**src/rtl/led_status_pkg.sv**
```systemverilog
// led_status_pkg: mode encoding shared by the LED status array and its channels
package led_status_pkg;

   localparam int MODE_W = 2;

   typedef enum logic [MODE_W-1:0] {
      MODE_OFF     = 2'd0,
      MODE_ON      = 2'd1,
      MODE_BLINK   = 2'd2,
      MODE_BREATHE = 2'd3
   } mode_t;

endpackage

```
**src/rtl/led_status_channel.sv**
```systemverilog
// led_status_channel: one LED with sigma-delta breathing, activity flash and registered drive
module led_status_channel
   import led_status_pkg::*;
#(
   parameter int PWM_W      = 6,
   parameter int HOLD_TICKS = 2
) (
   input  logic             clk,
   input  logic             rst_n,
   input  logic             tick,
   input  mode_t            mode,
   input  logic             activity,
   input  logic [PWM_W-1:0] level,
   input  logic             blink,
   output logic             led
);

   // The accumulator carry is consumed in the same cycle it is produced, so only the low bits persist.
   logic [PWM_W-1:0] acc_lo;
   logic [PWM_W:0]   acc_nxt;
   logic [7:0]       fc;
   logic [7:0]       fc_nxt;
   logic             act_d;
   logic             rise;
   logic             base;

   // Next accumulator, edge detect, flash counter and mode-selected base value
   always_comb begin
      acc_nxt = (mode == MODE_BREATHE) ? {1'b0, acc_lo} + {1'b0, level} : '0;
      rise    = activity & ~act_d;
      fc_nxt  = rise ? 8'(HOLD_TICKS) : (tick && fc != 8'd0) ? fc - 8'd1 : fc;
      base    = (mode == MODE_OFF)   ? 1'b0 :
                (mode == MODE_ON)    ? 1'b1 :
                (mode == MODE_BLINK) ? blink : acc_nxt[PWM_W];
   end

   // Channel state; a running flash inverts whatever the mode would show
   always_ff @(posedge clk or negedge rst_n) begin
      if (!rst_n) begin
         acc_lo <= '0;
         fc     <= '0;
         act_d  <= 1'b0;
         led    <= 1'b0;
      end else begin
         acc_lo <= acc_nxt[PWM_W-1:0];
         fc     <= fc_nxt;
         act_d  <= activity;
         led    <= base ^ (fc != 8'd0);
      end
   end

endmodule

```
**src/rtl/led_status_array.sv**
```systemverilog
// led_status_array: shared prescaler/phase timebase driving NUM_CH independent LED channels
module led_status_array
   import led_status_pkg::*;
#(
   parameter int NUM_CH     = 4,
   parameter int PRESC_W    = 24,
   parameter int PWM_W      = 6,
   parameter int HOLD_TICKS = 2
) (
   input  logic                clk,
   input  logic                rst_n,
   input  logic [2*NUM_CH-1:0] mode,
   input  logic [NUM_CH-1:0]   activity,
   output logic [NUM_CH-1:0]   led
);

   logic [PRESC_W-1:0] pre_cnt;
   logic [PWM_W:0]     ph;
   logic               tick;
   logic [PWM_W-1:0]   level;

   // Tick marks the last prescaler count; level ramps up in the upper half of ph and down in the lower half
   always_comb begin
      tick  = &pre_cnt;
      level = ph[PWM_W] ? ph[PWM_W-1:0] : ~ph[PWM_W-1:0];
   end

   // Free-running prescaler and tick-driven phase counter
   always_ff @(posedge clk or negedge rst_n) begin
      if (!rst_n) begin
         pre_cnt <= '0;
         ph      <= '0;
      end else begin
         pre_cnt <= pre_cnt + 1'b1;
         if (tick) ph <= ph + 1'b1;
      end
   end

   for (genvar n = 0; n < NUM_CH; n++) begin : g_ch
      led_status_channel #(
         .PWM_W      (PWM_W),
         .HOLD_TICKS (HOLD_TICKS)
      ) u_ch (
         .clk      (clk),
         .rst_n    (rst_n),
         .tick     (tick),
         .mode     (mode_t'(mode[2*n +: 2])),
         .activity (activity[n]),
         .level    (level),
         .blink    (ph[PWM_W]),
         .led      (led[n])
      );
   end

endmodule

```
**config.mk**
```make
export PLATFORM = ihp-sg13g2
export DESIGN_NAME = led_status_array
export DESIGN_NICKNAME = d
export VERILOG_FILES = /design/src/rtl/led_status_pkg.sv /design/src/rtl/led_status_channel.sv /design/src/rtl/led_status_array.sv
export SDC_FILE = /design/constraint.sdc
export NUM_CORES = 1
export LEC_CHECK = 0
export ABC_AREA = 1
export BUFFER_PORTS_ARGS = -buffer_cell sg13g2_buf_4
export CORE_UTILIZATION = 42
export DETAILED_ROUTE_END_ITERATION = 12
export PLACE_DENSITY = 0.56
export SYNTH_ARGS = -nofsm -noshare
export SYNTH_HDL_FRONTEND = slang
export SYNTH_SLANG_ARGS = --single-unit
```
**constraint.sdc**
```tcl
create_clock -name clk -period 5.7 [get_ports clk]
set_input_delay 1.14 -clock clk [delete_from_list [all_inputs] [get_ports clk]]
set_output_delay 1.14 -clock clk [all_outputs]
set_load 0.05 [all_outputs]
```
**ihp-sg13g2_excerpts/config.mk**
```make
# From ihp-sg13g2/config.mk (excerpt)
# A value set with ?= is a default, which the design's own settings replace.
export DONT_USE_CELLS += \
sg13g2_lgcp_1 \
sg13g2_sighold \
sg13g2_slgcp_1 \
sg13g2_dfrbp_2
export IO_PLACER_V ?= Metal2
export IO_PLACER_H ?= Metal3
export MIN_ROUTING_LAYER    ?= Metal2
export MAX_ROUTING_LAYER    ?= Metal5
```
**ihp-sg13g2_excerpts/tech.lef**
```lef
# From ihp-sg13g2/lef/sg13g2_tech.lef (excerpt)
LAYER Metal1
  TYPE ROUTING ;
  DIRECTION HORIZONTAL ;
  PITCH 0.42 ;
  WIDTH 0.16 ;
END Metal1
LAYER Metal2
  TYPE ROUTING ;
  DIRECTION VERTICAL ;
  PITCH 0.48 ;
  WIDTH 0.20 ;
END Metal2
LAYER Metal3
  TYPE ROUTING ;
  DIRECTION HORIZONTAL ;
  PITCH 0.42 ;
  WIDTH 0.20 ;
END Metal3
LAYER Metal4
  TYPE ROUTING ;
  DIRECTION VERTICAL ;
  PITCH 0.48 ;
  WIDTH 0.20 ;
END Metal4
LAYER Metal5
  TYPE ROUTING ;
  DIRECTION HORIZONTAL ;
  PITCH 0.42 ;
  WIDTH 0.20 ;
END Metal5
# From ihp-sg13g2/lef/sg13g2_stdcell.lef (excerpt)
SITE CoreSite
  CLASS CORE ;
  SIZE 0.48 BY 3.78 ;
END CoreSite
```
**ihp-sg13g2_excerpts/setRC.tcl**
```tcl
# From ihp-sg13g2/setRC.tcl (excerpt)
# Resistance in kohm and capacitance in pF, per um of wire. Final timing uses extracted values instead.
set_layer_rc -layer Metal2 -resistance 2.53519E-03 -capacitance 1.69121E-04
set_layer_rc -layer Metal3 -resistance 1.54329E-03 -capacitance 1.82832E-04
set_layer_rc -layer Metal4 -resistance 6.31424E-04 -capacitance 1.66454E-04
set_layer_rc -layer Metal5 -resistance 6.84051E-04 -capacitance 8.57431E-05
set_wire_rc -signal -resistance 2.07259E-03 -capacitance 1.73072E-04
set_wire_rc -clock -resistance 2.48603E-03 -capacitance 1.44812E-04
```
**ihp-sg13g2_excerpts/cells.lib**
```liberty
/* Excerpt of the cell library that the flow read, with its values unchanged. Cells: for some kinds
   of gate, the type with the most total area after synthesis (run 1). It also covers part of the
   worst setup path after synthesis (run 1). Delay tables are given for some arcs of that path.
   Further tables are examples, with their first few index points only. Everything else is left out.
   */
/* ihp-sg13g2/lib/sg13g2_stdcell_typ_1p20V_25C.lib */
library (sg13g2_stdcell_typ_1p20V_25C) {
  delay_model : table_lookup;
  capacitive_load_unit (1,pf);
  leakage_power_unit : "1pW";
  time_unit : "1ns";
  voltage_unit : "1V";
  input_threshold_pct_fall : 50;
  input_threshold_pct_rise : 50;
  nom_temperature : 25;
  nom_voltage : 1.2;
  output_threshold_pct_fall : 50;
  output_threshold_pct_rise : 50;
  slew_lower_threshold_pct_fall : 20;
  slew_lower_threshold_pct_rise : 20;
  slew_upper_threshold_pct_fall : 80;
  slew_upper_threshold_pct_rise : 80;
  operating_conditions (sg13g2_stdcell_typ_1p20V_25C) {
    process : 1;
    temperature : 25;
    voltage : 1.2;
  }
  power_lut_template (POWER_7x7ds1) {
    variable_1 : input_transition_time;
    variable_2 : total_output_net_capacitance;
  }
  lu_table_template (TIMING_DELAY_7x7ds1) {
    variable_1 : input_net_transition;
    variable_2 : total_output_net_capacitance;
  }
  power_lut_template (passive_POWER_7x1ds1) {
    variable_1 : input_transition_time;
  }
  cell (sg13g2_a21oi_1) {
    area : 9.072;
    cell_leakage_power : 114.477;
    pin (Y) {
      direction : "output";
      function : "!((A1*A2)+B1)";
    }
    pin (A1) {
      direction : "input";
      capacitance : 0.00301392;
      rise_capacitance : 0.00298592;
      fall_capacitance : 0.00304192;
    }
    pin (A2) {
      direction : "input";
      capacitance : 0.00304949;
      rise_capacitance : 0.00309582;
      fall_capacitance : 0.00300316;
    }
    pin (B1) {
      direction : "input";
      capacitance : 0.00287829;
      rise_capacitance : 0.0029488;
      fall_capacitance : 0.00280779;
    }
  }
  cell (sg13g2_buf_4) {
    area : 14.5152;
    pin (X) {
      direction : "output";
      function : "A";
      timing () {
        related_pin : "A";
        timing_sense : positive_unate;
        timing_type : combinational;
        cell_fall (TIMING_DELAY_7x7ds1) {
          index_1 ("0.0186, 0.0966, 0.174, 0.3294, 0.6408, 1.263, 2.5074");
          index_2 ("0.001, 0.0936, 0.156, 0.2592, 0.432, 0.72, 1.2");
          values ( \
            "0.0624446, 0.126646, 0.162059, 0.219971, 0.3164, 0.47678, 0.744084", \
            "0.0998451, 0.165055, 0.200625, 0.258456, 0.354944, 0.515315, 0.782426", \
            "0.124525, 0.191821, 0.227359, 0.285247, 0.381483, 0.541902, 0.809068", \
            "0.159644, 0.231784, 0.267445, 0.325087, 0.421314, 0.581694, 0.848629", \
            "0.206049, 0.287523, 0.324136, 0.381138, 0.476863, 0.636349, 0.903047", \
            "0.260422, 0.356317, 0.393672, 0.451581, 0.546171, 0.704788, 0.970741", \
            "0.316414, 0.433542, 0.476436, 0.536923, 0.632485, 0.792146, 1.05667" \
          );
        }
      }
    }
    pin (A) {
      direction : "input";
      capacitance : 0.00370215;
      rise_capacitance : 0.0038592;
      fall_capacitance : 0.00354511;
    }
  }
  cell (sg13g2_dfrbpq_1) {
    area : 48.9888;
    cell_leakage_power : 510.516;
    pin (Q) {
      direction : "output";
      function : "IQ";
    }
    pin (CLK) {
      direction : "input";
      capacitance : 0.00276968;
      rise_capacitance : 0.00296935;
      fall_capacitance : 0.00253673;
      internal_power () {
        rise_power (passive_POWER_7x1ds1) {
          index_1 ("0.0186, 0.0966, 0.174");
          values ( \
            "0.0110468, 0.0106605, 0.0106869" \
          );
        }
      }
    }
    pin (D) {
      direction : "input";
      capacitance : 0.00141962;
      rise_capacitance : 0.00140953;
      fall_capacitance : 0.00142972;
    }
    pin (RESET_B) {
      direction : "input";
      capacitance : 0.00508666;
      rise_capacitance : 0.00509659;
      fall_capacitance : 0.00507838;
    }
    ff (IQ,IQN) {
      clear : "RESET_B'";
      clocked_on : "CLK";
      next_state : "D";
    }
  }
  cell (sg13g2_inv_1) {
    area : 5.4432;
    cell_leakage_power : 63.0032;
    pin (Y) {
      direction : "output";
      function : "!(A)";
    }
    pin (A) {
      direction : "input";
      capacitance : 0.00286745;
      rise_capacitance : 0.0029192;
      fall_capacitance : 0.00281571;
    }
  }
  cell (sg13g2_nand2_1) {
    area : 7.2576;
    cell_leakage_power : 81.2456;
    pin (Y) {
      direction : "output";
      function : "!(A*B)";
      internal_power () {
        related_pin : "B";
        rise_power (POWER_7x7ds1) {
          index_1 ("0.0186, 0.0966");
          index_2 ("0.001, 0.0234");
          values ( \
            "0.00191815, 0.00206323", \
            "0.00176814, 0.00192937" \
          );
        }
      }
    }
    pin (A) {
      direction : "input";
      capacitance : 0.00288593;
      rise_capacitance : 0.00292764;
      fall_capacitance : 0.00284422;
    }
    pin (B) {
      direction : "input";
      capacitance : 0.00297812;
      rise_capacitance : 0.00309603;
      fall_capacitance : 0.0028602;
    }
  }
  cell (sg13g2_nand2_2) {
    area : 10.8864;
    pin (Y) {
      direction : "output";
      function : "!(A*B)";
      timing () {
        related_pin : "A";
        timing_sense : negative_unate;
        timing_type : combinational;
        cell_fall (TIMING_DELAY_7x7ds1) {
          index_1 ("0.0186, 0.0966, 0.174, 0.3294, 0.6408, 1.263, 2.5074");
          index_2 ("0.001, 0.0468, 0.078, 0.1296, 0.216, 0.36, 0.6");
          values ( \
            "0.027759, 0.128487, 0.194985, 0.3049, 0.488909, 0.795165, 1.30555", \
            "0.0486642, 0.169885, 0.237191, 0.347275, 0.531201, 0.837848, 1.34838", \
            "0.0604594, 0.205843, 0.277278, 0.388975, 0.572965, 0.879277, 1.39052", \
            "0.0763355, 0.262417, 0.345925, 0.467489, 0.655471, 0.962134, 1.4726", \
            "0.099341, 0.346731, 0.452737, 0.598365, 0.809961, 1.12933, 1.64114", \
            "0.131764, 0.467953, 0.607116, 0.796369, 1.05556, 1.42464, 1.97195", \
            "0.178595, 0.631576, 0.82412, 1.07624, 1.41814, 1.88283, 2.53313" \
          );
        }
      }
    }
    pin (A) {
      direction : "input";
      capacitance : 0.00559162;
      rise_capacitance : 0.00568422;
      fall_capacitance : 0.00549903;
    }
    pin (B) {
      direction : "input";
      capacitance : 0.00571313;
      rise_capacitance : 0.00595231;
      fall_capacitance : 0.00547395;
    }
  }
  cell (sg13g2_nor2_2) {
    area : 10.8864;
    pin (Y) {
      direction : "output";
      function : "!(A+B)";
      timing () {
        related_pin : "B";
        timing_sense : negative_unate;
        timing_type : combinational;
        cell_rise (TIMING_DELAY_7x7ds1) {
          index_1 ("0.0186, 0.0966, 0.174, 0.3294, 0.6408, 1.263, 2.5074");
          index_2 ("0.001, 0.0234, 0.039, 0.0648, 0.108, 0.18, 0.3");
          values ( \
            "0.0310609, 0.0993172, 0.144975, 0.219761, 0.344584, 0.552478, 0.899323", \
            "0.0515849, 0.133242, 0.179925, 0.255235, 0.380412, 0.588677, 0.935714", \
            "0.062146, 0.161613, 0.212425, 0.289809, 0.415365, 0.623506, 0.970105", \
            "0.0767924, 0.204997, 0.266687, 0.354271, 0.486423, 0.696637, 1.04305", \
            "0.0960221, 0.26652, 0.346924, 0.456857, 0.612191, 0.839146, 1.19266", \
            "0.121341, 0.34647, 0.454533, 0.599503, 0.797765, 1.07213, 1.46405", \
            "0.153764, 0.45101, 0.594452, 0.790402, 1.05603, 1.41106, 1.90204" \
          );
        }
      }
    }
    pin (A) {
      direction : "input";
      capacitance : 0.00580332;
      rise_capacitance : 0.0057576;
      fall_capacitance : 0.00584904;
    }
    pin (B) {
      direction : "input";
      capacitance : 0.00560432;
      rise_capacitance : 0.00575112;
      fall_capacitance : 0.00545751;
    }
  }
}
```
* Cells and area after synthesis (run 1), for the excerpt's cell types
** Instances and area
- dfrbpq_1 :: count 95, total area 4653.9 µm²
- nand2_1 :: count 148, total area 1074.1 µm²
- inv_1 :: count 78, total area 424.6 µm²
- a21oi_1 :: count 44, total area 399.2 µm²
- nand2_2 :: count 2, total area 21.8 µm²
- buf_4 :: count 1, total area 14.5 µm²
- nor2_2 :: count 1, total area 10.9 µm²
- types not in the excerpt (16) :: count 230, total area 2329.7 µm²
- total :: count 599, total area 8928.7 µm²

* Slew, load and delay along the worst setup path after synthesis (run 1)
OpenSTA, ideal clock, no wires.
** Launch
- Path type :: register to register
- Clock arrival at the launching flip-flop :: 0.0000 ns
** Arcs
- dfrbpq_1 :: arc CLK -> Q, edges rise -> rise, input transition 0.0000 ns, load capacitance 0.0144 pF, arc delay 0.1864 ns, output arrival 0.1864 ns
- nand2_2 :: arc A -> Y, edges rise -> fall, input transition 0.0686 ns, load capacitance 0.0136 pF, arc delay 0.0726 ns, output arrival 0.2589 ns
- nor3_2 :: arc C -> Y, edges fall -> rise, input transition 0.0600 ns, load capacitance 0.0170 pF, arc delay 0.1322 ns, output arrival 0.3912 ns
- nand4_1 :: arc A -> Y, edges rise -> fall, input transition 0.1453 ns, load capacitance 0.0136 pF, arc delay 0.2050 ns, output arrival 0.5962 ns
- nor3_2 :: arc C -> Y, edges fall -> rise, input transition 0.1943 ns, load capacitance 0.0170 pF, arc delay 0.1685 ns, output arrival 0.7647 ns
- nand4_1 :: arc A -> Y, edges rise -> fall, input transition 0.1621 ns, load capacitance 0.0105 pF, arc delay 0.1829 ns, output arrival 0.9476 ns
- nor3_2 :: arc C -> Y, edges fall -> rise, input transition 0.1660 ns, load capacitance 0.0140 pF, arc delay 0.1473 ns, output arrival 1.0948 ns
- nand4_1 :: arc A -> Y, edges rise -> fall, input transition 0.1414 ns, load capacitance 0.0036 pF, arc delay 0.1161 ns, output arrival 1.2109 ns
- buf_4 :: arc A -> X, edges fall -> fall, input transition 0.0954 ns, load capacitance 0.0321 pF, arc delay 0.1212 ns, output arrival 1.3321 ns
- nor2_2 :: arc B -> Y, edges fall -> rise, input transition 0.0411 ns, load capacitance 0.0320 pF, arc delay 0.1346 ns, output arrival 1.4666 ns
- nand2_2 :: arc A -> Y, edges rise -> fall, input transition 0.1492 ns, load capacitance 0.0199 pF, arc delay 0.1135 ns, output arrival 1.5801 ns
- nand2_1 :: arc A -> Y, edges fall -> rise, input transition 0.0901 ns, load capacitance 0.0029 pF, arc delay 0.0491 ns, output arrival 1.6293 ns
- nand3_1 :: arc A -> Y, edges rise -> fall, input transition 0.0372 ns, load capacitance 0.0014 pF, arc delay 0.0527 ns, output arrival 1.6819 ns
** At the end point
- Data arrival time :: 1.6819 ns
- Data required time :: 5.5728 ns
- Slack :: 3.8909 ns

==> results.toml, run 1 <==
[cts]
ctsResizeCount = 0
clock_path_buffers = 2
cts.sinks = 95
clock_latency_ps = 310
cts-root-buf = "buf_8"
cts_tree = "built"
ctsHtreeMaxLevel = 4
cts_setup_buffers = 0
hold_buffers = 0
clk_pin_slew_ps = 30
numCtsBuffers = 17

[final_layout]
final_nets = 655
seq_area_um2 = 4650
multiInputGateArea_um2 = 3710
finish.utilization_pct = 47.6
fill_cells = 1227
drive_gt1_share_pct = 7.03
area_growth_pct = 11.4
fin_cells = 640
antenna_cells = 0

[placement]
gp_congestion = 0.450
dp_cells = 622
hpwl_um = 9760
io_buffers = 17

[worst_setup_path]
crit_type = "reg -> reg"
slowest_delay_ps = 450
r2r_setup_slack_ps = 3060
crit_arrival_ps = 2810
critPathLaunchType = "flip-flop"
worstPathMaxFanout = 7
crit_path_top_delay_cell = "nand4_1"
cp_data_required_time_ps = 5870
crit_chain = "nand2_2 > nor3_2 > nand4_1 > nor3_2 > nand4_1 > nor3_2 > nand4_1 > nor2_2 > buf_1 > buf_1 > nand2_1 > xnor2_1"
endpoint_kind = "flip-flop"

[sta]
fin_crit_ps = 2640
fmax_mhz = 379
max-slew-margin-rel_pct = 80.5
drv_fanout = 1
tightestPinTransition_ps = 489
setup_tns_ps = 0
setup_viol = 0
finalCritPeriodShare_pct = 46.3
hold_slack_ps = 274
fin_skew_ps = 18.7
report.final.slew_viol_count = 0
hold_violations = 0
rsz0062_at_grt = "no"

[synthesis]
synth_fp_nets = 613
yosysWarnings = 1
seq_area_frac_synth_pct = 52.1
synth_area_leaders = "dfrbpq_1 (52%), nand2_1 (12%), inv_1 (4.8%)"
avgSynthCellArea_um2 = 14.9
syn_area_um2 = 8930
yosysUniqueCellTypes = 23
synth_top_area_cell = "dfrbpq_1"
yosys_most_used_dff = "dfrbpq_1"
yosysTopAreaCellShare_pct = 52.1
ys_ff_latch = 95
post_synth_inst_count = 599
synth.most_common_cell = "nand2_1"
synth_common_cells = "nand2_1 (148), dfrbpq_1 (95), inv_1 (78)"

[route]
drtIter0Drc = 182
routed_via_density = 5.87
vias = 3755
postRouteAntennaNets = 0
wl_um = 13100
wl_per_cell_um = 20.5
drtPass1Iterations = 4
drc_errors = 0

[floorplan]
tapCellCount = 0
core-area_um2 = 20900
die_area_um2 = 32700
die_h_um = 181
die_x_um = 181
ios = 18
fp-row-count = 38
initial_utilization_pct = 42.7

[global_route]
antenna_found_initial = 0
grt_usage_pct = 5.83
overflow = 0
grt_pass1_wl_um = 22600
grt_max_degree = 17
first_global_vias = 3924

[pwr]
peakVddDrop_uv = 1600
p_per_area_nw_per_um2 = 166
p_leak_nw = 736
totalPowerFinal_mw = 1.65

[status]
violations = "max-fanout violations"
status = "finished, violations left"

[worst_hold_path]
hp-class = "reg -> reg"

[job]
cap_viol_max_count = 0
-- critical path: cells and delay by family (launching register included) --
| family | cells | cell delay, ps |
|---|---|---|
| xor gates and xnor gates | 1 | 100 |
| buffers and inverters | 2 | 390 |
| and+or+nand+nor | 9 | 1810 |
| DFF | 1 | 210 |
-- placed cells by master (no fill, tap or decap), types with 8 or more instances in the layout --
master    instances
buf_4            17
nand2_1         148
xnor2_1          26
nor3_1           15
nand3_1          45
a21oi_1          44
buf_16           16
buf_1            21
xor2_1           17
nor2_1           39
inv_1            79
o21ai_1          30
dfrbpq_1         95
nor3_2            8
nor2b_1          22
-- layout make-up --
type	count	area share, %
sequential	95	46.8
clock inverter	1	0.0547
multi-input combinational	411	37.3
clock buffer	17	7.54
inverter	78	4.27
timing repair buffer	38	4.01
-- logic make-up after synthesis --
| group | count (synthesis) | synth area share (%) |
|---|---|---|
| AOI/OAI and AO/OA | 77 | 7.95 |
| buffers and inverters | 93 | 6.32 |
| and+or+nand+nor | 291 | 26.6 |
| DFF | 95 | 52.1 |
| xor gates and xnor gates | 43 | 6.99 |
-- flip-flops by register name, indices dropped and copies added (netlist names) --
| name | cells |
|---|---|
| ph | 7 |
| g_ch.u_ch.acc_lo | 24 |
| pre_cnt | 24 |
| g_ch.u_ch.fc | 32 |
| g_ch.u_ch.led | 4 |
| g_ch.u_ch.act_d | 4 |
-- metrics by stage --
stage / area (µm²) / worst slack, ps
after floorplan: 8930 / 3890
after global placement: 9190 / 3190
after detailed placement: 9190 / 3020
after CTS: 9940 / 3000
after global routing: 9940 / 2630
final: 9940 / 3060
-- report_power, final --
group	internal, mW	switching (mW)
Combinational	0.0400	0.0666
Clock	0.420	0.195
Sequential	0.923	0.00711
Total	1.38	0.269
-- final timing paths --
kind	from	end	depth (start not counted)
setup / recovery	pre_cnt[0]$_DFF_PN0_	ph[4]$_DFFE_PN0P_	12
max in group asynchronous	rst_n	pre_cnt[7]$_DFF_PN0_	5
min in group asynchronous	rst_n	g_ch[1].u_ch.fc[3]$_DFFE_PN0P_	1
setup reg to reg	pre_cnt[0]$_DFF_PN0_	ph[4]$_DFFE_PN0P_	12
hold reg to reg	g_ch[2].u_ch.fc[7]$_DFFE_PN0P_	g_ch[2].u_ch.fc[7]$_DFFE_PN0P_	2
hold / removal	g_ch[2].u_ch.fc[7]$_DFFE_PN0P_	g_ch[2].u_ch.fc[7]$_DFFE_PN0P_	2
-- metal layers --
metal	up-vias	global-route usage [%]	wire, µm
Metal5	-	0	0
Metal4	0	0	81
Metal3	23	9.63	5960
Metal2	1679	14.2	7090
Metal1	2053	-	-
Power figures use the tool's default switching activity.
==> run 2, diff against run 1 <==
- PLACE_DENSITY: 0.56 -> 0.59
- clock period: 5.7 -> 2.2 ns (I/O delays scaled with it)
==> results.toml, run 2 (synthesis results as in run 1) <==
[status]
status = "finished, violations left"
violations = "max-fanout violations"

[cts]
clk_pin_slew_ps = 30
clock_latency_ps = 310
cts_tree = "built"
cts.sinks = 95
clock_path_buffers = 2
ctsHtreeMaxLevel = 4
numCtsBuffers = 17
cts-root-buf = "buf_8"

[global_route]
globalRoutemetal3Util_pct = 9.16
grt_max_degree = 17
first_global_vias = 3843
grtUsagemetal4_pct = 0
overflow = 0
grt_usage_pct = 5.69
gr-max-usage-layer = "Metal2"
grt_pass1_wl_um = 21900
antenna_found_initial = 0
use_metal2_pct = 14.1

[floorplan]
ios = 18
die_area_um2 = 32700
die_h_um = 181
tapCellCount = 0
initial_utilization_pct = 42.7
fp-row-count = 38
core-area_um2 = 20900
die_x_um = 181

[worst_setup_path]
crit_cells = 13
worstPathMaxFanout = 8
rr_worst_depth = 13
crit_type = "reg -> reg"
r2r_start = "pre_cnt[0]$_DFF_PN0_"
timing.rr.end = "g_ch[3].u_ch.fc[1]$_DFFE_PN0P_"
crit_chain = "nand2_2 > nor3_2 > nand4_1 > nor3_2 > nand3_1 > nor3_1 > nand3_1 > nor3_2 > nand3_1 > buf_1 > nand2_1 > nand2_1 > nand2_1"
r2r_setup_slack_ps = 270
cp_data_required_time_ps = 2380
slowest_delay_ps = 210
crit_path_top_delay_cell = "dfrbpq_1"
critPathLaunchType = "flip-flop"
path_delay_family = "simple AND/OR/NAND/NOR gates"
endpoint_kind = "flip-flop"
crit_arrival_ps = 2110
critPathBufInv = 1

[sta]
fin_skew_ps = 16.0
setup_tns_ps = 0
drv_fanout = 1
finalCritPeriodShare_pct = 87.8
setup_viol = 0
report.final.slew_viol_count = 0
tightestPinTransition_ps = 331
fin_crit_ps = 1930
fmax_mhz = 518
hold_violations = 0
worst_slack_ps = 269
max-slew-margin-rel_pct = 86.8
rsz0062_at_grt = "yes"

[route]
routed_via_density = 5.78
drtPass1Iterations = 4
wl_um = 13000
postRouteAntennaNets = 0
drtIter0Drc = 170
vias = 3784
drc_errors = 0
wl_per_cell_um = 19.8

[final_layout]
antenna_cells = 0
largest_register_ffs = 32
layout_commonest_cell = "nand2_1"
fill_cells = 1196
finish.utilization_pct = 48.2
top_regs = "g_ch.u_ch.fc (32), g_ch.u_ch.acc_lo (24), pre_cnt (24)"
fin_area_um2 = 10100
largest-register = "g_ch.u_ch.fc"
drive_gt1_share_pct = 7.48
final_nets = 670
area_growth_pct = 12.7
mostFrequentLayoutCells = "nand2_1 (147), dfrbpq_1 (95), inv_1 (79)"

[placement]
placed_cell_area_um2 = 9280
io_buffers = 17
dp_slack_ps = 197
gp_congestion = 0.448
hpwl_um = 9780

[worst_hold_path]
min-delay-start = "activity[2]"
hp-class = "in -> reg"
holdPathEnd = "g_ch[2].u_ch.act_d$_DFF_PN0_"
worstHoldPathCells = 1

[pwr]
peakVddDrop_uv = 6670
p_per_area_nw_per_um2 = 426
p_leak_nw = 734
totalPowerFinal_mw = 4.28

[job]
cap_viol_max_count = 0
[run 2: changes by cell type in the layout (fill, tap and decap cells not counted)]
cell,delta
buf_1,+12
buf_2,+3
nand2_1,-1
nand2_2,+1
[run 2: worst max path at each step]
stage	to	startpoint
floorplan	g_ch[2].u_ch.fc[1]$_DFFE_PN0P_	pre_cnt[0]$_DFF_PN0_
global placement	g_ch[0].u_ch.fc[1]$_DFFE_PN0P_	pre_cnt[0]$_DFF_PN0_
detailed placement	g_ch[0].u_ch.led$_DFF_PN0_	ph[6]$_DFFE_PN0P_
CTS	g_ch[0].u_ch.led$_DFF_PN0_	ph[6]$_DFFE_PN0P_
global route	g_ch[3].u_ch.fc[1]$_DFFE_PN0P_	pre_cnt[0]$_DFF_PN0_
finish	g_ch[3].u_ch.fc[1]$_DFFE_PN0P_	pre_cnt[0]$_DFF_PN0_
[run 2: worst register-to-register path, stage delays in order (launching register included)]
cell and delay [ps]:
dfrbpq_1 210, nand2_2 90, nor3_2 160, nand4_1 200, nor3_2 130, nand3_1 150
nor3_1 150, nand3_1 180, nor3_2 140, nand3_1 90, buf_1 170, nand2_1 60
nand2_1 50, nand2_1 30
[run 2: timing repair]
action / 4_1_cts / 5_1_grt
hold buffers: 0 / 0
resized for setup: 0 / 1
endpoints found under the setup margin: 0 / 22
setup buffers: 0 / 3
[run 2: cell type report]
| cell class | instances | area (µm²) | area share (%) |
|---|---|---|---|
| Clock buffer | 17 | 749 | 7.45 |
| Clock inverter | 1 | 5.44 | 0.0541 |
| Inverter | 78 | 425 | 4.22 |
| Multi-Input combinational cell | 411 | 3710 | 36.9 |
| Sequential cell | 95 | 4650 | 46.3 |
| Timing Repair Buffer | 53 | 513 | 5.10 |
[run 2: stage by stage]
stage                     hold slack [ps]  std cells
after floorplan                       255        599
after global placement                266        634
after detailed placement              268        634
after CTS                             212        652
after global routing                  179        655
final                                 227        655
[run 2: layer usage]
layer,wire [µm],vias up,share of wire [%]
Metal1,-,2089,-
Metal2,7170,1661,55
Metal3,5630,34,43
Metal4,196,0,1.5
Metal5,0,-,0
[run 2: power breakdown]
part           switching, mW  internal [mW]
clock                  0.506           1.09
sequential            0.0187           2.39
combinational          0.170          0.105
total                  0.695           3.59
